### config.mk
export PLATFORM = asap7
export DESIGN_NAME = lc3_control_fsm
export DESIGN_NICKNAME = d
export VERILOG_FILES = /design/src/rtl/lc3_pkg.sv /design/src/rtl/lc3_control_fsm_mem_wait_timer.sv /design/src/rtl/lc3_control_fsm.sv
export SDC_FILE = /design/constraint.sdc
export NUM_CORES = 1
export LEC_CHECK = 0
export BUFFER_PORTS_ARGS = -buffer_cell BUFx4_ASAP7_75t_R
export CAP_MARGIN = 20
export CORE_ASPECT_RATIO = 1.4
export CORE_MARGIN = 1.2
export CORE_UTILIZATION = 25
export CORNER = BC
export DETAILED_ROUTE_END_ITERATION = 12
export PLACE_DENSITY = 0.58
export RECOVER_POWER = 25
export SYNTH_ARGS = -nofsm -noshare
export SYNTH_HDL_FRONTEND = slang
export SYNTH_HIERARCHICAL = 1
export SYNTH_MINIMUM_KEEP_SIZE = 0
export SYNTH_SLANG_ARGS = --single-unit
### constraint.sdc
# times in ps, capacitances in fF
create_clock -name CLK -period 320 [get_ports CLK]
set_input_delay 64 -clock CLK [delete_from_list [all_inputs] [get_ports CLK]]
set_output_delay 64 -clock CLK [all_outputs]
set_load 3 [all_outputs]
### src/rtl/lc3_pkg.sv
// Shared opcode, state and datapath-select encodings for the LC-3 control sequencer.
package lc3_pkg;

    localparam logic [3:0] OP_BR   = 4'b0000;
    localparam logic [3:0] OP_ADD  = 4'b0001;
    localparam logic [3:0] OP_LD   = 4'b0010;
    localparam logic [3:0] OP_ST   = 4'b0011;
    localparam logic [3:0] OP_AND  = 4'b0101;
    localparam logic [3:0] OP_NOT  = 4'b1001;
    localparam logic [3:0] OP_JMP  = 4'b1100;
    localparam logic [3:0] OP_TRAP = 4'b1111;

    typedef enum logic [2:0] {
        FETCH,
        DECODE,
        EXEC_ALU,
        EXEC_PC,
        MEM_RD,
        MEM_WR,
        HALT
    } state_t;

    localparam logic [1:0] PC_SEL_INC  = 2'd0;
    localparam logic [1:0] PC_SEL_REL  = 2'd1;
    localparam logic [1:0] PC_SEL_BASE = 2'd2;

    localparam logic [1:0] ALU_ADD  = 2'd0;
    localparam logic [1:0] ALU_AND  = 2'd1;
    localparam logic [1:0] ALU_NOT  = 2'd2;
    localparam logic [1:0] ALU_PASS = 2'd3;

endpackage

### src/rtl/lc3_control_fsm_mem_wait_timer.sv
// Saturating wait counter for memory requests; expired flags the last permitted wait cycle.
module mem_wait_timer #(
    parameter int unsigned MEM_TIMEOUT = 16,
    parameter int unsigned TIMER_W     = 5
) (
    input  logic clk,
    input  logic rst_n,
    input  logic clr,
    input  logic en,
    output logic expired
);

    localparam logic [TIMER_W-1:0] LIMIT = TIMER_W'(MEM_TIMEOUT - 1);

    logic [TIMER_W-1:0] count;

    always_ff @(posedge clk) begin
        if (!rst_n || clr) begin
            count <= '0;
        end else if (en && (count != '1)) begin
            count <= count + 1'b1;
        end
    end

    // count holds the number of earlier stalled cycles, so LIMIT marks the MEM_TIMEOUT-th one
    assign expired = (MEM_TIMEOUT != 0) && (count == LIMIT);

endmodule

### src/rtl/lc3_control_fsm.sv
// Multi-cycle LC-3 sequencer: fetch, decode, execute/memory, writeback, with sticky halt causes.
module lc3_control_fsm
    import lc3_pkg::*;
#(
    parameter int unsigned MEM_TIMEOUT = 16,
    parameter int unsigned TIMER_W     = 5
) (
    input  logic        CLK,
    input  logic        RESET_N,
    input  logic [15:0] IR,
    input  logic [2:0]  NZP,
    input  logic        MEM_READY,
    output logic        IR_LE,
    output logic        PC_LE,
    output logic [1:0]  PC_SEL,
    output logic        RD_LE,
    output logic        REG_Control,
    output logic [1:0]  ALU_OP,
    output logic        ALU_B_IMM,
    output logic        CC_LE,
    output logic        MEM_REQ,
    output logic        MEM_WE,
    output logic        ADDR_SEL,
    output logic        HALTED,
    output logic        ILLEGAL,
    output logic        BUS_ERR
);

    state_t     state, state_next;
    logic       illegal_q, bus_err_q;
    logic       set_illegal, set_bus_err;
    logic       timer_clr, timer_en, timer_expired;
    logic [3:0] op;

    assign op = IR[15:12];

    mem_wait_timer #(
        .MEM_TIMEOUT (MEM_TIMEOUT),
        .TIMER_W     (TIMER_W)
    ) u_timer (
        .clk     (CLK),
        .rst_n   (RESET_N),
        .clr     (timer_clr),
        .en      (timer_en),
        .expired (timer_expired)
    );

    always_ff @(posedge CLK) begin
        if (!RESET_N) begin
            state     <= FETCH;
            illegal_q <= 1'b0;
            bus_err_q <= 1'b0;
        end else begin
            state <= state_next;
            if (set_illegal) illegal_q <= 1'b1;
            if (set_bus_err) bus_err_q <= 1'b1;
        end
    end

    always_comb begin
        state_next  = state;
        set_illegal = 1'b0;
        set_bus_err = 1'b0;
        timer_clr   = 1'b1;
        timer_en    = 1'b0;
        IR_LE       = 1'b0;
        PC_LE       = 1'b0;
        PC_SEL      = PC_SEL_INC;
        RD_LE       = 1'b0;
        REG_Control = 1'b0;
        ALU_OP      = ALU_ADD;
        ALU_B_IMM   = 1'b0;
        CC_LE       = 1'b0;
        MEM_REQ     = 1'b0;
        MEM_WE      = 1'b0;
        ADDR_SEL    = 1'b0;

        unique case (state)
            FETCH: begin
                MEM_REQ   = 1'b1;
                timer_clr = MEM_READY;
                timer_en  = !MEM_READY;
                if (MEM_READY) begin
                    IR_LE      = 1'b1;
                    PC_LE      = 1'b1;
                    PC_SEL     = PC_SEL_INC;
                    state_next = DECODE;
                end else if (timer_expired) begin
                    set_bus_err = 1'b1;
                    state_next  = HALT;
                end
            end

            DECODE: begin
                unique case (op)
                    OP_ADD, OP_AND, OP_NOT: state_next = EXEC_ALU;
                    OP_BR, OP_JMP:          state_next = EXEC_PC;
                    OP_LD:                  state_next = MEM_RD;
                    OP_ST:                  state_next = MEM_WR;
                    OP_TRAP:                state_next = HALT;
                    default: begin
                        set_illegal = 1'b1;
                        state_next  = HALT;
                    end
                endcase
            end

            EXEC_ALU: begin
                RD_LE      = 1'b1;
                CC_LE      = 1'b1;
                state_next = FETCH;
                if (op == OP_NOT) begin
                    ALU_OP = ALU_NOT;
                end else begin
                    ALU_OP    = (op == OP_AND) ? ALU_AND : ALU_ADD;
                    ALU_B_IMM = IR[5];
                end
            end

            EXEC_PC: begin
                state_next = FETCH;
                if (op == OP_JMP) begin
                    PC_LE  = 1'b1;
                    PC_SEL = PC_SEL_BASE;
                end else begin
                    PC_LE  = |(IR[11:9] & NZP);
                    PC_SEL = PC_SEL_REL;
                end
            end

            MEM_RD, MEM_WR: begin
                MEM_REQ   = 1'b1;
                MEM_WE    = (state == MEM_WR);
                ADDR_SEL  = 1'b1;
                timer_clr = MEM_READY;
                timer_en  = !MEM_READY;
                if (MEM_READY) begin
                    if (state == MEM_RD) begin
                        RD_LE       = 1'b1;
                        REG_Control = 1'b1;
                        CC_LE       = 1'b1;
                    end
                    state_next = FETCH;
                end else if (timer_expired) begin
                    set_bus_err = 1'b1;
                    state_next  = HALT;
                end
            end

            HALT: state_next = HALT;

            default: state_next = FETCH;
        endcase

        // Strobes are forced low combinationally so a reset mid-request drops MEM_REQ immediately
        if (!RESET_N) begin
            IR_LE       = 1'b0;
            PC_LE       = 1'b0;
            PC_SEL      = '0;
            RD_LE       = 1'b0;
            REG_Control = 1'b0;
            ALU_OP      = '0;
            ALU_B_IMM   = 1'b0;
            CC_LE       = 1'b0;
            MEM_REQ     = 1'b0;
            MEM_WE      = 1'b0;
            ADDR_SEL    = 1'b0;
        end
    end

    assign HALTED  = (state == HALT);
    assign ILLEGAL = illegal_q;
    assign BUS_ERR = bus_err_q;

endmodule

### asap7_excerpts/config.mk
# Excerpt of asap7/config.mk
# The design's config.mk overrides what is set with ?=.
export DONT_USE_CELLS          = *x1p*_ASAP7* *xp*_ASAP7*
export DONT_USE_CELLS          += SDF* ICG*
export MIN_ROUTING_LAYER       ?= M2
export MIN_CLK_ROUTING_LAYER   ?= M4
export MAX_ROUTING_LAYER       ?= M7
### asap7_excerpts/tech.lef
# Excerpt of asap7/lef/asap7_tech_1x_201209.lef
LAYER M1
  TYPE ROUTING ;
  DIRECTION VERTICAL ;
  PITCH 0.036 ;
  WIDTH 0.018 ;
END M1
LAYER M2
  TYPE ROUTING ;
  DIRECTION HORIZONTAL ;
  WIDTH 0.018 ;
  PITCH 0.045 0.036 ;
END M2
LAYER M3
  TYPE ROUTING ;
  DIRECTION VERTICAL ;
  PITCH 0.036 ;
  WIDTH 0.018 ;
END M3
LAYER M4
  TYPE ROUTING ;
  DIRECTION HORIZONTAL ;
  PITCH 0.048 ;
  WIDTH 0.024 ;
END M4
LAYER M5
  TYPE ROUTING ;
  DIRECTION VERTICAL ;
  PITCH 0.048 ;
  WIDTH 0.024 ;
END M5
LAYER M6
  TYPE ROUTING ;
  DIRECTION HORIZONTAL ;
  PITCH 0.064 ;
  WIDTH 0.032 ;
END M6
LAYER M7
  TYPE ROUTING ;
  DIRECTION VERTICAL ;
  PITCH 0.064 ;
  WIDTH 0.032 ;
  TYPE ROUTING ;
  DIRECTION VERTICAL ;
END M7
# Excerpt of asap7/lef/asap7sc7p5t_28_R_1x_220121a.lef
SITE asap7sc7p5t
  CLASS CORE ;
  SIZE 0.054 BY 0.270 ;
END asap7sc7p5t
### asap7_excerpts/setRC.tcl
# Excerpt of asap7/setRC.tcl
# Resistance in kohm and capacitance in fF, per um of wire. Final timing uses extracted values instead.
set_layer_rc -layer M2 -resistance 4.62311E-02 -capacitance 1.84542E-01
set_layer_rc -layer M3 -resistance 3.63251E-02 -capacitance 1.53955E-01
set_layer_rc -layer M4 -resistance 2.03083E-02 -capacitance 1.89434E-01
set_layer_rc -layer M5 -resistance 1.93005E-02 -capacitance 1.71593E-01
set_layer_rc -layer M6 -resistance 1.18619E-02 -capacitance 1.76146E-01
set_layer_rc -layer M7 -resistance 1.25311E-02 -capacitance 1.47030E-01
set_wire_rc -signal -resistance 3.23151E-02 -capacitance 1.73323E-01
set_wire_rc -clock -resistance 5.13971E-02 -capacitance 1.44549E-01
### asap7_excerpts/cells.lib
/* Excerpt of the cell library that the flow read, with its values unchanged. Cells: for some kinds
   of gate, the type with the most instances after synthesis (run 1). It also covers part of the
   worst setup path after layout (run 1). Delay tables are given for some arcs of that path, cut to
   the rows and columns near its slews and loads. Further tables are examples, with their first few
   index points only. Units and nominal conditions, the same in each file, are given once. Other
   cells, attributes and tables are omitted. */
/* asap7/lib/NLDM/asap7sc7p5t_INVBUF_RVT_FF_nldm_220122.lib.gz */
library (asap7sc7p5t_INVBUF_RVT_FF_nldm_211120) {
  delay_model : table_lookup;
  capacitive_load_unit (1,ff);
  leakage_power_unit : "1pW";
  time_unit : "1ps";
  voltage_unit : "1V";
  input_threshold_pct_fall : 50;
  input_threshold_pct_rise : 50;
  nom_temperature : 0;
  nom_voltage : 0.77;
  output_threshold_pct_fall : 50;
  output_threshold_pct_rise : 50;
  slew_lower_threshold_pct_fall : 10;
  slew_lower_threshold_pct_rise : 10;
  slew_upper_threshold_pct_fall : 90;
  slew_upper_threshold_pct_rise : 90;
  operating_conditions (PVT_0P77V_0C) {
    process : 1;
    temperature : 0;
    voltage : 0.77;
  }
  lu_table_template (delay_template_7x7_x1) {
    variable_1 : input_net_transition;
    variable_2 : total_output_net_capacitance;
  }
  power_lut_template (power_template_7x7_x1) {
    variable_1 : input_transition_time;
    variable_2 : total_output_net_capacitance;
  }
  cell (BUFx4_ASAP7_75t_R) {
    area : 0.10206;
    pin (Y) {
      direction : output;
      function : "A";
      max_capacitance : 184.32;
      timing () {
        related_pin : "A";
        timing_sense : positive_unate;
        timing_type : combinational;
        cell_rise (delay_template_7x7_x1) {
          index_1 ("10, 20");
          index_2 ("2.88, 5.76");
          values ( \
            "19.4929, 22.2241", \
            "22.6094, 25.2545" \
          );
        }
      }
    }
    pin (A) {
      direction : input;
      capacitance : 0.581966;
    }
  }
  cell (INVx1_ASAP7_75t_R) {
    area : 0.04374;
    leakage_power () {
      value : 32.6162;
    }
    pin (Y) {
      direction : output;
      function : "!A";
      max_capacitance : 46.08;
      timing () {
        related_pin : "A";
        timing_sense : negative_unate;
        timing_type : combinational;
        cell_rise (delay_template_7x7_x1) {
          index_1 ("40, 80, 160");
          index_2 ("0.72, 1.44, 2.88");
          values ( \
            "11.5826, 15.3862, 21.4407", \
            "15.5679, 20.7902, 28.861", \
            "21.3729, 28.3053, 39.0587" \
          );
        }
      }
      internal_power () {
        related_pin : "A";
        rise_power (power_template_7x7_x1) {
          index_1 ("5, 10, 20");
          index_2 ("0.72, 1.44");
          values ( \
            "0.156114, 0.160783", \
            "0.150311, 0.153121", \
            "0.152338, 0.153436" \
          );
        }
      }
    }
    pin (A) {
      direction : input;
      capacitance : 0.683716;
    }
  }
}
/* asap7/lib/NLDM/asap7sc7p5t_SIMPLE_RVT_FF_nldm_211120.lib.gz */
library (asap7sc7p5t_SIMPLE_RVT_FF_nldm_250407) {
  lu_table_template (delay_template_7x7) {
    variable_1 : input_net_transition;
    variable_2 : total_output_net_capacitance;
  }
  cell (AND3x1_ASAP7_75t_R) {
    area : 0.08748;
    cell_leakage_power : 64.4823;
    leakage_power () {
      value : 64.4823;
    }
    pin (Y) {
      direction : output;
      function : "(A * B * C)";
      max_capacitance : 46.08;
    }
    pin (A) {
      direction : input;
      capacitance : 0.653322;
    }
    pin (B) {
      direction : input;
      capacitance : 0.612447;
    }
    pin (C) {
      direction : input;
      capacitance : 0.645417;
    }
  }
  cell (AND4x2_ASAP7_75t_R) {
    area : 0.11664;
    pin (Y) {
      direction : output;
      function : "(A * B * C * D)";
      max_capacitance : 92.16;
      timing () {
        related_pin : "B";
        timing_sense : positive_unate;
        timing_type : combinational;
        cell_rise (delay_template_7x7) {
          index_1 ("20, 40, 80");
          index_2 ("1.44, 2.88");
          values ( \
            "28.0405, 31.3066", \
            "31.7898, 35.1173", \
            "37.4246, 40.7826" \
          );
        }
      }
    }
    pin (A) {
      direction : input;
      capacitance : 0.656848;
    }
    pin (B) {
      direction : input;
      capacitance : 0.613642;
    }
    pin (C) {
      direction : input;
      capacitance : 0.611367;
    }
    pin (D) {
      direction : input;
      capacitance : 0.629098;
    }
  }
  cell (NOR2x1_ASAP7_75t_R) {
    area : 0.08748;
    cell_leakage_power : 45.8729;
    leakage_power () {
      value : 45.8729;
    }
    pin (Y) {
      direction : output;
      function : "(!A * !B)";
      max_capacitance : 46.08;
    }
    pin (A) {
      direction : input;
      capacitance : 1.08944;
    }
    pin (B) {
      direction : input;
      capacitance : 1.10419;
    }
  }
}
/* asap7/lib/NLDM/asap7sc7p5t_SEQ_RVT_FF_nldm_220123.lib */
library (asap7sc7p5t_SEQ_RVT_FF_nldm_220123) {
  lu_table_template (delay_template_7x7) {
    variable_1 : input_net_transition;
    variable_2 : total_output_net_capacitance;
  }
  power_lut_template (passive_power_template_7x1) {
    variable_1 : input_transition_time;
  }
  cell (DFFHQNx1_ASAP7_75t_R) {
    area : 0.2916;
    leakage_power () {
      value : 150.698;
    }
    pin (QN) {
      direction : output;
      function : "IQN";
      max_capacitance : 46.08;
      timing () {
        related_pin : "CLK";
        timing_sense : non_unate;
        timing_type : rising_edge;
        cell_fall (delay_template_7x7) {
          index_1 ("5, 10, 20");
          index_2 ("5.76, 11.52");
          values ( \
            "50.4255, 65.2031", \
            "51.954, 66.7169", \
            "54.6668, 69.46" \
          );
        }
      }
    }
    pin (CLK) {
      direction : input;
      capacitance : 0.52201;
      internal_power () {
        when : "(!D * !QN)";
        fall_power (passive_power_template_7x1) {
          index_1 ("5, 10, 20");
          values ( \
            "0.729938, 0.724046, 0.718802" \
          );
        }
      }
    }
    pin (D) {
      direction : input;
      capacitance : 0.62135;
    }
    ff (IQN,IQNN) {
      clocked_on : "CLK";
      next_state : "!D";
    }
  }
}
# Yosys cells after proc, flatten, opt, wreduce, memory -nomap -nowiden
# Cells that the tools add are included.
# totals
ff_bits,10
input_bits,22
output_inout_bits,16
word_cells,73
# classes
n_addsub,1
eq_ne,15
mux,40
bitwise,1
reduce_logical,12
# op_table
op,n
$mux W1,27
$pmux W3 S4,2
$eq A4 B4 Y1 const B,3
$mux W2,6
$eq A3 B3 Y1 const B,3
$mux W3,3
$reduce_or A3 Y1,3
$eq A4 B2 Y1 const B,2
$reduce_or A8 Y1,1
$eq A3 B2 Y1 const B,2
$add A5 B1 Y5 const B,1
$eq A5 B4 Y1 const B,1
$ne A5 B5 Y1 const B,1
$eq A4 B1 Y1 const B,1
$eq A4 B3 Y1 const B,1
$logic_not A4 Y1,1
$pmux W1 S2,2
$reduce_or A2 Y1,2
$and A3 B3 Y3,1
$eq A3 B1 Y1 const B,1
$logic_not A3 Y1,1
$logic_not A1 Y1,2
$logic_and A1 B1 Y1,1
$logic_or A1 B1 Y1,1

# Depth between registers and ports, before layout
# Gate-level depths: netlist (run 1).
# depth
word_depth,5
depth_mapped,8
mapped_depth_nobuf,6

# Cells and area by module
# Netlist (run 1), hierarchy kept.
# modules_own_cells
module,n_inst,cells_each,area_per_inst_um2,seq_area_each_um2
lc3_control_fsm,1,75,7.757,1.458
mem_wait_timer,1,30,3.776,1.458

# Worst setup path before layout (run 1)
# Ideal clock, no wire load.
# synth_path
path_kind,reg2out
from,register state[1]
to,output RD_LE
t_arrival_ps,138.8
setup_slack_ps,117.2
stages_incl_launch_ff,6
path_buffers,2
path_cell_list,DFFHQNx1 -> BUFx2 -> AND3x1 -> AO21x1 -> AND3x1 -> BUFx2
# synth_via
elab_chain_len,5
# synth_lines
element,line,source
"start, declared",lc3_control_fsm.sv:29,"state_t state, state_next;"
"start signal, assigned",lc3_control_fsm.sv:54,state <= state_next;
$eq A3 B3 Y1,n/a,
$mux W1 (2 in a row),n/a,
$pmux W1 S2 (*),n/a,
$mux W1 (*),n/a,
"end, declared",lc3_control_fsm.sv:16,"output logic RD_LE,"
# Mark *: on every way between the ends. The rest lies on a longest branch, timed or not.

# Final worst setup path (run 1)
# layout_path
from,register state[1]
to,output ALU_OP[0]
# layout_via
elab_chain_len,3
# layout_lines
element,line,source
$eq A3 B2 Y1,lc3_control_fsm.sv:78,unique case (state)
$mux W2,lc3_control_fsm.sv:78,
$mux W2,lc3_control_fsm.sv:156,if (!RESET_N) begin
"end, declared",lc3_control_fsm.sv:18,"output logic [1:0] ALU_OP,"
# No other way between the ends.

# Cells and area after synthesis (run 1), for the excerpt's cell types
# synth_cells_by_type
cell,n,area_um2
INVx1,18,0.787
DFFHQNx1,10,2.916
AND3x1,8,0.700
NOR2x1,6,0.525
AND4x2,2,0.233
other types (25),61,6.371
all cells,105,11.533

# Cell delays on the worst setup path of the routed design (run 1)
# With extracted wires. A load is pins plus wire; the timer also models wire resistance, so a delay can differ from the table's value at that load.
# layout_launch
path_kind,reg2out
launch_clk_at_ps,29.4
# layout_arcs
cell,arc,edge_in_out,wire_delay_in_ps,input_slew_ps,load_cap_fF,arc_delay_ps,t_out_ps
DFFHQNx1,CLK->QN,rise->fall,0.0,15.3,8.98,60.8,90.2
INVx1,A->Y,fall->rise,1.8,57.0,2.77,24.0,116.0
AND4x2,B->Y,rise->rise,0.2,29.9,2.11,31.4,147.6
AND5x1,E->Y,rise->rise,0.2,14.9,0.88,30.9,178.7
BUFx4,A->Y,rise->rise,0.1,13.0,3.25,20.7,199.4
# layout_capture
t_arrival_ps,199.8
required_time_ps,256.0
setup_slack_ps,56.2

==> results of run 1 <==
## routing by layer
metal,global-route usage,part of all wire,vias up
M3,0.0818,0.50,53
M2,0.0687,0.35,516
M6,0,0,0
M5,0.00623,0.012,0
M4,0.0326,0.13,12
M1,-,-,424
M7,0,0,-
## layout make-up
cell class              instances  area (um2)
repair buffers                 29        2.96
fillers                       241        28.5
inverters                      21        1.01
clock buffers                   4       0.335
multi-input cells              68        7.00
flip-flops and latches         10        2.92
well taps                      58        1.69
## cells by family (layout without fill, tap and decap cells)
kind of cell,after synthesis,after routing,synth area share
flops,10,10,0.253
simple gates,45,45,0.375
buf+inv,27,54,0.139
compound gates,22,22,0.219
xor+xnor,1,1,0.0139
## path summary, 6_finish.rpt
kind	slack, ps	start	end	cells after the start
min reg2reg	44	u_timer/count[4]	u_timer/count[4]	1
min	44	u_timer/count[4]	u_timer/count[4]	1
max	56	state[1]	ALU_OP[0]	4
max reg2reg	138	u_timer/count[0]	state[2]	6
## state kept, by name (all words and copies together), names as in the netlist
signal and count:
state 3, BUS_ERR 1, u_timer/count 5, ILLEGAL 1
## power by group through the flow
stage / logic, W / clock network [W] / registers, W
after floorplan: 0.0000312 / 0 / 0.0000528
after global routing: 0.0000416 / 0.0000402 / 0.0000549
after CTS: 0.0000397 / 0.0000383 / 0.0000546
after detailed placement: 0.0000397 / 0 / 0.0000563
final: 0.0000395 / 0.0000378 / 0.0000546
after global placement: 0.0000392 / 0 / 0.0000562
## metrics by stage
| stage | hold WS (ps) | setup slack (ps) | cell area, um2 |
|---|---|---|---|
| floorplan | 41.7 | 117 | 11.5 |
| global placement | 44.3 | 82.4 | 15.6 |
| detailed placement | 44.0 | 83.0 | 15.6 |
| CTS | 44.2 | 54.9 | 15.9 |
| global route | 45.7 | 48.2 | 15.9 |
| finish | 44.0 | 56.2 | 15.9 |
## cells in the mapped netlist
library cell  number  area share
AND3x1             8       0.061
OR3x2              2       0.018
INVx2              2       0.010
AO22x1             1       0.011
AND4x1             3       0.027
BUFx6f             2       0.025
AND4x2             2       0.020
DFFHQNx1          10        0.25
AND2x2             6       0.046
OA211x2            3       0.030
OAI21x1            3       0.030
AO32x1             4       0.040
AND3x2             1      0.0088
OA21x2             2       0.018
OR3x1              4       0.030
AOI21x1            2       0.020
NOR2x1             6       0.046
AO21x1             5       0.038
AOI211x1           1       0.015
INVx1             18       0.068
NAND2x1            3       0.023
OR2x2              2       0.015
NOR3x1             1       0.014
INVx5              1      0.0088
BUFx3              1      0.0076
AO222x2            1       0.015
OR4x1              2       0.018
AND5x1             5       0.051
XNOR2x2            1       0.014
BUFx2              3       0.019
==> impl_metrics.py, run 1 <==
metrics = {
    "grt": {
        "gr-total-overflow": 0,
        "grt_max_degree": 16,
        "grt_pass1_vias": 976,
        "grt_pass1_wl_um": 443,
        "grt_usage": 0.0390,
    },
    "power": {
        "pwr-share-comb": 0.299,
        "p_sw_w": 0.0000413,
        "power_w": 0.000132,
        "p_int_w": 0.0000906,
        "p_clk_frac": 0.287,
        "p_leak_nw": 9.66,
        "seq_power_share": 0.414,
        "power_density_nw_per_um2": 8290,
        "switching_share": 0.313,
        "ir_drop_mv": 6.78,
    },
    "routing": {
        "dr_wl_m3_um": 129,
        "wl_m4_um": 33,
        "drt_iter0_markers": 27,
        "vias": 1005,
        "m2Wirelength_um": 89,
        "wl_per_cell_um": 1.35,
        "drc": 0,
        "drtAntennaViolNets": 0,
        "viasPerCell": 5.29,
        "drt-pass1-iter-count": 2,
        "routed_wirelength_um": 257,
    },
    "finish": {
        "final_nets": 155,
        "n_antenna_cell": 0,
        "area_growth_syn_to_layout_pct": 37.9,
        "layoutNonFillerInstCount": 190,
        "final_common_cell": "BUFx4",
        "mostFrequentLayoutCells": "BUFx4, INVx1, DFFHQNx1",
        "fin_util": 0.358,
        "drive_above_1_share": 0.417,
    },
    "critical_path": {
        "crit_family": "simple AND/OR/NAND/NOR gates",
        "crit_fanout": 12,
        "cp-end-kind": "output pin",
        "worstPathRequired_ps": 256,
        "worstSetupStartpointType": "flop",
        "crit_slowest_cell": "DFFHQNx1",
        "path_buf_inv": 2,
        "cp.arrival_ps": 200,
        "crit_chain": "INVx1, AND4x2, AND5x1, BUFx4",
        "crit_type": "flop to output pin",
        "slowest_delay_ps": 61,
    },
    "clock_network": {
        "cts-resized-gates": 0,
        "ctsHoldBuffers": 0,
        "cts_buffers": 3,
        "cts_tree": "done",
        "clkSinkCount": 10,
        "cts_max_path_buffers": 2,
        "htreeDepth": 1,
        "postCtsSetupBuffers": 0,
        "clk_latency_ps": 30,
        "path_clk_slew_ps": 15,
        "clock_tree.root_cell": "BUFx2",
    },
    "sta": {
        "finalHoldViolations": 0,
        "max-slew-margin-rel": 0.768,
        "maxSlewViolCount": 0,
        "tightest_slew_ps": 74.3,
        "fin_crit_ps": 264,
        "tns_ps": 0,
        "rsz0062_at_grt": "no",
        "fmax_ghz": 3.79,
        "min_period_over_period": 0.824,
        "setup_viol": 0,
        "clock-skew-final_ps": 1.36,
    },
    "placement": {
        "dpl.cell_count": 186,
        "dp_hpwl_um": 214,
        "gp_congestion": 0.477,
        "port_buffers": 29,
    },
    "yosys": {
        "synth-seq-cells": 10,
        "synth.yosys.warnings": 33,
        "seq_area_frac_synth": 0.253,
        "synth_area_um2": 11.5,
        "synth.avg_cell_area_um2": 0.110,
        "ys_types": 30,
        "synthCells": 105,
        "synthesis.nets": 127,
    },
    "floorplanning": {
        "initial_core_util": 0.260,
        "io_pins": 38,
        "die_w_um": 8.14,
        "core_um2": 44.4,
        "dieArea_um2": 84.9,
        "die_y_um": 10.4,
        "fp-row-count": 29,
    },
    "run_status": {
        "outcome": "finished, final reports clean",
    },
    "min_path": {
        "hp-class": "flop to flop",
    },
    "run": {
        "maxCapViolCount": 0,
    },
}
No activity file was read; power rests on OpenSTA's default activity.
==> inputs of run 2 (changes only) <==
Settings changed: PLACE_DENSITY 0.58 to 0.6.
Clock period 320 ps to 220 ps, I/O delays scaled along.
==> run 2 against run 1 <==
Net effect: combinational power is 59% higher; first-iteration DRC count is 44% lower; register-to-register slack worse by 98 ps; sequential share of layout area is 0.17 points lower; design area is 1.9% higher; die area stayed put; core utilization is 0.69 points higher; count of clock-buffer cells in the layout stayed put; routed wire length is 5.4% higher; final cell count is 1.6% higher; setup slack worse by 51 ps.
==> impl_metrics.py, run 2 (synthesized netlist as in run 1, its figures left out) <==
metrics = {
    "run_status": {
        "outcome": "finished, final reports clean",
    },
    "sta": {
        "fmax_ghz": 4.67,
        "hold-worst-slack_ps": 40.7,
        "tightest_slew_ps": 42.0,
        "maxSlewViolCount": 0,
        "fin_crit_ps": 214,
        "rsz0062_at_grt": "no",
        "max-slew-margin-rel": 0.869,
        "clock-skew-final_ps": 1.57,
        "tns_ps": 0,
        "finalHoldViolations": 0,
        "setup_viol": 0,
        "min_period_over_period": 0.974,
    },
    "placement": {
        "port_buffers": 29,
        "gp_congestion": 0.473,
        "dp_hpwl_um": 226,
        "place_area_um2": 15.8,
    },
    "critical_path": {
        "crit_fanout": 8,
        "cp.arrival_ps": 170,
        "worstSetupStartpointType": "flop",
        "crit_type": "flop to output pin",
        "worstPathRequired_ps": 176,
        "crit_path_start": "state[2]",
        "r2r-start": "u_timer/count[0]",
        "cp-end-kind": "output pin",
    },
    "finish": {
        "final_common_cell": "BUFx4",
        "top_register": "u_timer/count",
        "final_nets": 158,
        "n_antenna_cell": 0,
        "mostFrequentLayoutCells": "BUFx4, INVx1, DFFHQNx1, AND3x1",
        "final_cell_area_um2": 16.2,
        "largest_reg_flops": 5,
        "area_growth_syn_to_layout_pct": 40.6,
        "fill_cells": 244,
        "drive_above_1_share": 0.452,
        "top_regs": "u_timer/count (5), state (3)",
    },
    "clock_network": {
        "postCtsSetupBuffers": 0,
        "cts_max_path_buffers": 2,
        "path_clk_slew_ps": 15,
        "clkSinkCount": 10,
        "clock_tree.root_cell": "BUFx2",
        "cts_tree": "done",
        "htreeDepth": 1,
        "cts_buffers": 3,
        "clk_latency_ps": 29,
    },
    "routing": {
        "routed_wirelength_um": 271,
        "wl_m4_um": 38,
        "vias": 1034,
        "wl_per_cell_um": 1.40,
        "drc": 0,
        "drtAntennaViolNets": 0,
        "m2Wirelength_um": 85,
        "viasPerCell": 5.36,
        "drt_iter0_markers": 15,
        "drt-pass1-iter-count": 3,
        "dr_wl_m3_um": 141,
    },
    "floorplanning": {
        "die_w_um": 8.14,
        "io_pins": 38,
        "fp-row-count": 29,
        "die_y_um": 10.4,
        "dieArea_um2": 84.9,
        "core_um2": 44.4,
        "initial_core_util": 0.260,
    },
    "grt": {
        "grt_max_degree": 16,
        "grt_pass1_wl_um": 457,
        "grt_pass1_vias": 1066,
        "grt_usage": 0.0410,
        "gr-total-overflow": 0,
    },
    "run": {
        "maxCapViolCount": 0,
    },
    "min_path": {
        "hp-class": "input port to flop",
        "hold_start": "RESET_N",
    },
    "power": {
        "ir_drop_mv": 5.47,
        "p_int_w": 0.000134,
        "seq_power_share": 0.398,
        "pwr-share-comb": 0.324,
        "switching_share": 0.310,
        "p_sw_w": 0.0000603,
        "p_clk_frac": 0.279,
        "p_leak_nw": 10.2,
        "power_density_nw_per_um2": 12000,
    },
}
## run 2: cell types whose count changed in the layout (fill, tap and decap cells not counted)
| cell | before | now |
|---|---|---|
| OR3x2 | 1 | 2 |
| DFFHQNx1 | 10 | 8 |
| DFFHQNx2 | 0 | 2 |
| BUFx3 | 0 | 3 |
| OR3x1 | 5 | 4 |
## run 2: critical path, stage by stage, from the launching register on
cell      delay, ps
DFFHQNx2         51
BUFx3            22
AND4x2           29
INVx1             9
NOR2x1            8
BUFx4            20
## run 2: metal layers
layer,share of wire,vias to the layer above,global-route usage
M5,0.018,0,0.0125
M2,0.31,528,0.0660
M3,0.52,64,0.0907
M4,0.14,12,0.0292
M1,-,430,-
M6,0,0,0
M7,0,-,0
## run 2: repair_timing
item / CTS / global route
hold buffers: 0 / 0
gates resized for setup: 0 / 2
setup endpoints to repair: 0 / 4
## run 2: final cells by class
class	instances	area [um2]	share of cell area
Clock buffer	4	0.335	0.0207
Inverter	21	1.01	0.0621
Multi-Input combinational cell	68	7.01	0.433
Sequential cell	10	2.95	0.182
Timing Repair Buffer	32	3.22	0.199
Tap cell	58	1.69	0.104
## run 2: final timing paths
kind	to	slack, ps	cells past startpoint
setup / recovery	PC_SEL[0]	6	5
setup reg to reg	state[2]	40	6
hold reg to reg	u_timer/count[4]	44	1
hold / removal	state[1]	41	2
## run 2: through the flow
| step | setup WS (ps) | instances | power, W | util |
|---|---|---|---|---|
| 6_report | 5.64 | 193 | 0.000194 | 0.365 |
| 5_1_grt | 0.739 | 193 | 0.000200 | 0.365 |
| 4_1_cts | 1.18 | 193 | 0.000195 | 0.365 |
| 3_5_place_dp | 22.0 | 189 | 0.000142 | 0.357 |
| 3_3_place_gp | 22.7 | 189 | 0.000141 | 0.357 |
| 2_1_floorplan | 37.2 | 105 | 0.000122 | - |
## run 2: power by group through the flow
| stage | combinational [W] | clock, W | sequential, W |
|---|---|---|---|
| floorplan | 0.0000454 | 0 | 0.0000768 |
| global placement | 0.0000620 | 0 | 0.0000790 |
| detailed placement | 0.0000628 | 0 | 0.0000791 |
| CTS | 0.0000630 | 0.0000548 | 0.0000768 |
| global route | 0.0000658 | 0.0000572 | 0.0000774 |
| finish | 0.0000628 | 0.0000541 | 0.0000772 |
==> inputs of run 3 (changes only) <==
Settings changed: MAX_ROUTING_LAYER from default to M5, PLACE_DENSITY 0.6 to 0.58.
Clock period 220 ps to 270 ps, I/O delays scaled along.
==> run 3 against run 2 <==
Net effect: sequential power fell by 17%; largest power group unchanged; sequential cell count did not move; global-route usage rose by 0.88 points; core utilization fell by 0.49 points; sequential share of layout area rose by 0.066 points; setup slack improved by 25 ps; highest routed layer unchanged; design area fell by 1.3%.
==> impl_metrics.py, run 3 (synthesized netlist as in run 1, its figures left out) <==
metrics = {
    "power": {
        "p_int_w": 0.000108,
        "power_density_nw_per_um2": 9760,
        "p_leak_nw": 9.79,
        "seq_power_share": 0.409,
        "p_clk_frac": 0.282,
        "ir_drop_mv": 3.32,
        "switching_share": 0.309,
        "pwr-share-comb": 0.310,
        "p_sw_w": 0.0000483,
    },
    "routing": {
        "drt-pass1-iter-count": 2,
        "routed_wirelength_um": 257,
        "wl_per_cell_um": 1.35,
        "vias": 996,
        "viasPerCell": 5.21,
        "drtAntennaViolNets": 0,
        "drc": 0,
        "drt_iter0_markers": 16,
    },
    "grt": {
        "gr-total-overflow": 0,
        "grt_pass1_vias": 1014,
        "busiest_layer": "M3",
        "grt_max_degree": 16,
        "grt_pass1_wl_um": 431,
        "use_m2": 0.0685,
        "globalRoutem4Util": 0.0268,
        "grt_usage": 0.0498,
        "gr-usage-m3": 0.0757,
    },
    "clock_network": {
        "htreeDepth": 1,
        "postCtsSetupBuffers": 0,
        "cts_tree": "done",
        "clkSinkCount": 10,
        "clock_tree.root_cell": "BUFx2",
        "cts_buffers": 3,
        "path_clk_slew_ps": 15,
        "ctsHoldBuffers": 0,
        "cts_max_path_buffers": 2,
        "cts-resized-gates": 0,
        "clk_latency_ps": 29,
    },
    "critical_path": {
        "cp-end-kind": "output pin",
        "crit_fanout": 10,
        "worstPathRequired_ps": 216,
        "crit_type": "flop to output pin",
        "cp.arrival_ps": 185,
        "worstSetupStartpointType": "flop",
        "crit_path_start": "state[2]",
        "crit_end": "ALU_OP[1]",
        "r2r_cells": 6,
        "regToRegSetupSlack_ps": 89,
        "r2r-start": "u_timer/count[0]",
        "r2r_end": "state[2]",
    },
    "sta": {
        "min_period_over_period": 0.885,
        "tns_ps": 0,
        "setup_slack_ps": 30.9,
        "finalHoldViolations": 0,
        "fin_crit_ps": 239,
        "rsz0062_at_grt": "no",
        "clock-skew-final_ps": 1.52,
        "tightest_slew_ps": 72.3,
        "max-slew-margin-rel": 0.774,
        "maxSlewViolCount": 0,
        "setup_viol": 0,
        "fmax_ghz": 4.18,
    },
    "finish": {
        "top_regs": "u_timer/count (5), state (3)",
        "top_register": "u_timer/count",
        "drive_above_1_share": 0.421,
        "largest_reg_flops": 5,
        "mostFrequentLayoutCells": "BUFx4, INVx1, DFFHQNx1",
        "regArea_um2": 2.92,
        "n_antenna_cell": 0,
        "area_growth_syn_to_layout_pct": 38.7,
        "fill_cells": 245,
        "final_common_cell": "BUFx4",
        "final_nets": 156,
        "multi_input_area_um2": 7.00,
    },
    "run_status": {
        "outcome": "finished, final reports clean",
    },
    "min_path": {
        "hp-class": "flop to flop",
        "hold_start": "u_timer/count[4]",
    },
    "floorplanning": {
        "core_um2": 44.4,
        "fp-row-count": 29,
        "die_y_um": 10.4,
        "initial_core_util": 0.260,
        "io_pins": 38,
        "dieArea_um2": 84.9,
        "die_w_um": 8.14,
    },
    "placement": {
        "gp_congestion": 0.522,
        "port_buffers": 29,
        "dp_hpwl_um": 214,
        "place_ws_ps": 52.2,
    },
    "run": {
        "maxCapViolCount": 0,
    },
}
## run 3: cell types whose count changed in the layout (fill, tap and decap cells not counted), sizes merged
cell | before | now
BUF | 36 | 34
## run 3: power by group through the flow
stage | registers [W] | clock network, W | logic, W
5_1_grt | 0.0000640 | 0.0000469 | 0.0000508
3_5_place_dp | 0.0000657 | 0 | 0.0000485
2_1_floorplan | 0.0000626 | 0 | 0.0000370
6_report | 0.0000638 | 0.0000439 | 0.0000483
4_1_cts | 0.0000638 | 0.0000442 | 0.0000486
3_3_place_gp | 0.0000656 | 0 | 0.0000480
## run 3: per-layer routing
layer | vias to the layer above | wire length [um]
M1 | 426 | -
M7 | - | 0
M5 | 0 | 12
M4 | 12 | 26
M3 | 45 | 125
M6 | 0 | 0
M2 | 513 | 92
## run 3: metrics by stage
stage | hold WS [ps] | cells | instance area (um2) | total power [W] | utilization
after floorplan | 41.7 | 105 | 11.5 | 0.0000996 | -
after global placement | 44.3 | 187 | 15.7 | 0.000114 | 0.353
after detailed placement | 43.3 | 187 | 15.7 | 0.000114 | 0.353
after CTS | 43.7 | 191 | 16.0 | 0.000157 | 0.361
after global routing | 45.3 | 191 | 16.0 | 0.000162 | 0.360
final | 43.8 | 191 | 16.0 | 0.000156 | 0.360
## run 3: final cells by class
cell class | count | area share
Clock buffer | 4 | 0.0210
Inverter | 21 | 0.0629
Multi-Input combinational cell | 68 | 0.438
Sequential cell | 10 | 0.182
Tap cell | 58 | 0.106
Timing Repair Buffer | 30 | 0.191
## run 3: worst max-delay path, stage by stage, from the launching register on
cell	delay, ps
DFFHQNx1	66
AND4x2	36
AND5x1	31
BUFx4	21
## run 3: how the worst min path moves through the flow
stage,to,slack (ps),cells after the start
after floorplan,u_timer/count[4],42,1
after global placement,u_timer/count[4],44,1
after detailed placement,u_timer/count[4],43,1
after CTS,u_timer/count[4],44,1
after global routing,u_timer/count[4],45,1
final,u_timer/count[4],44,1
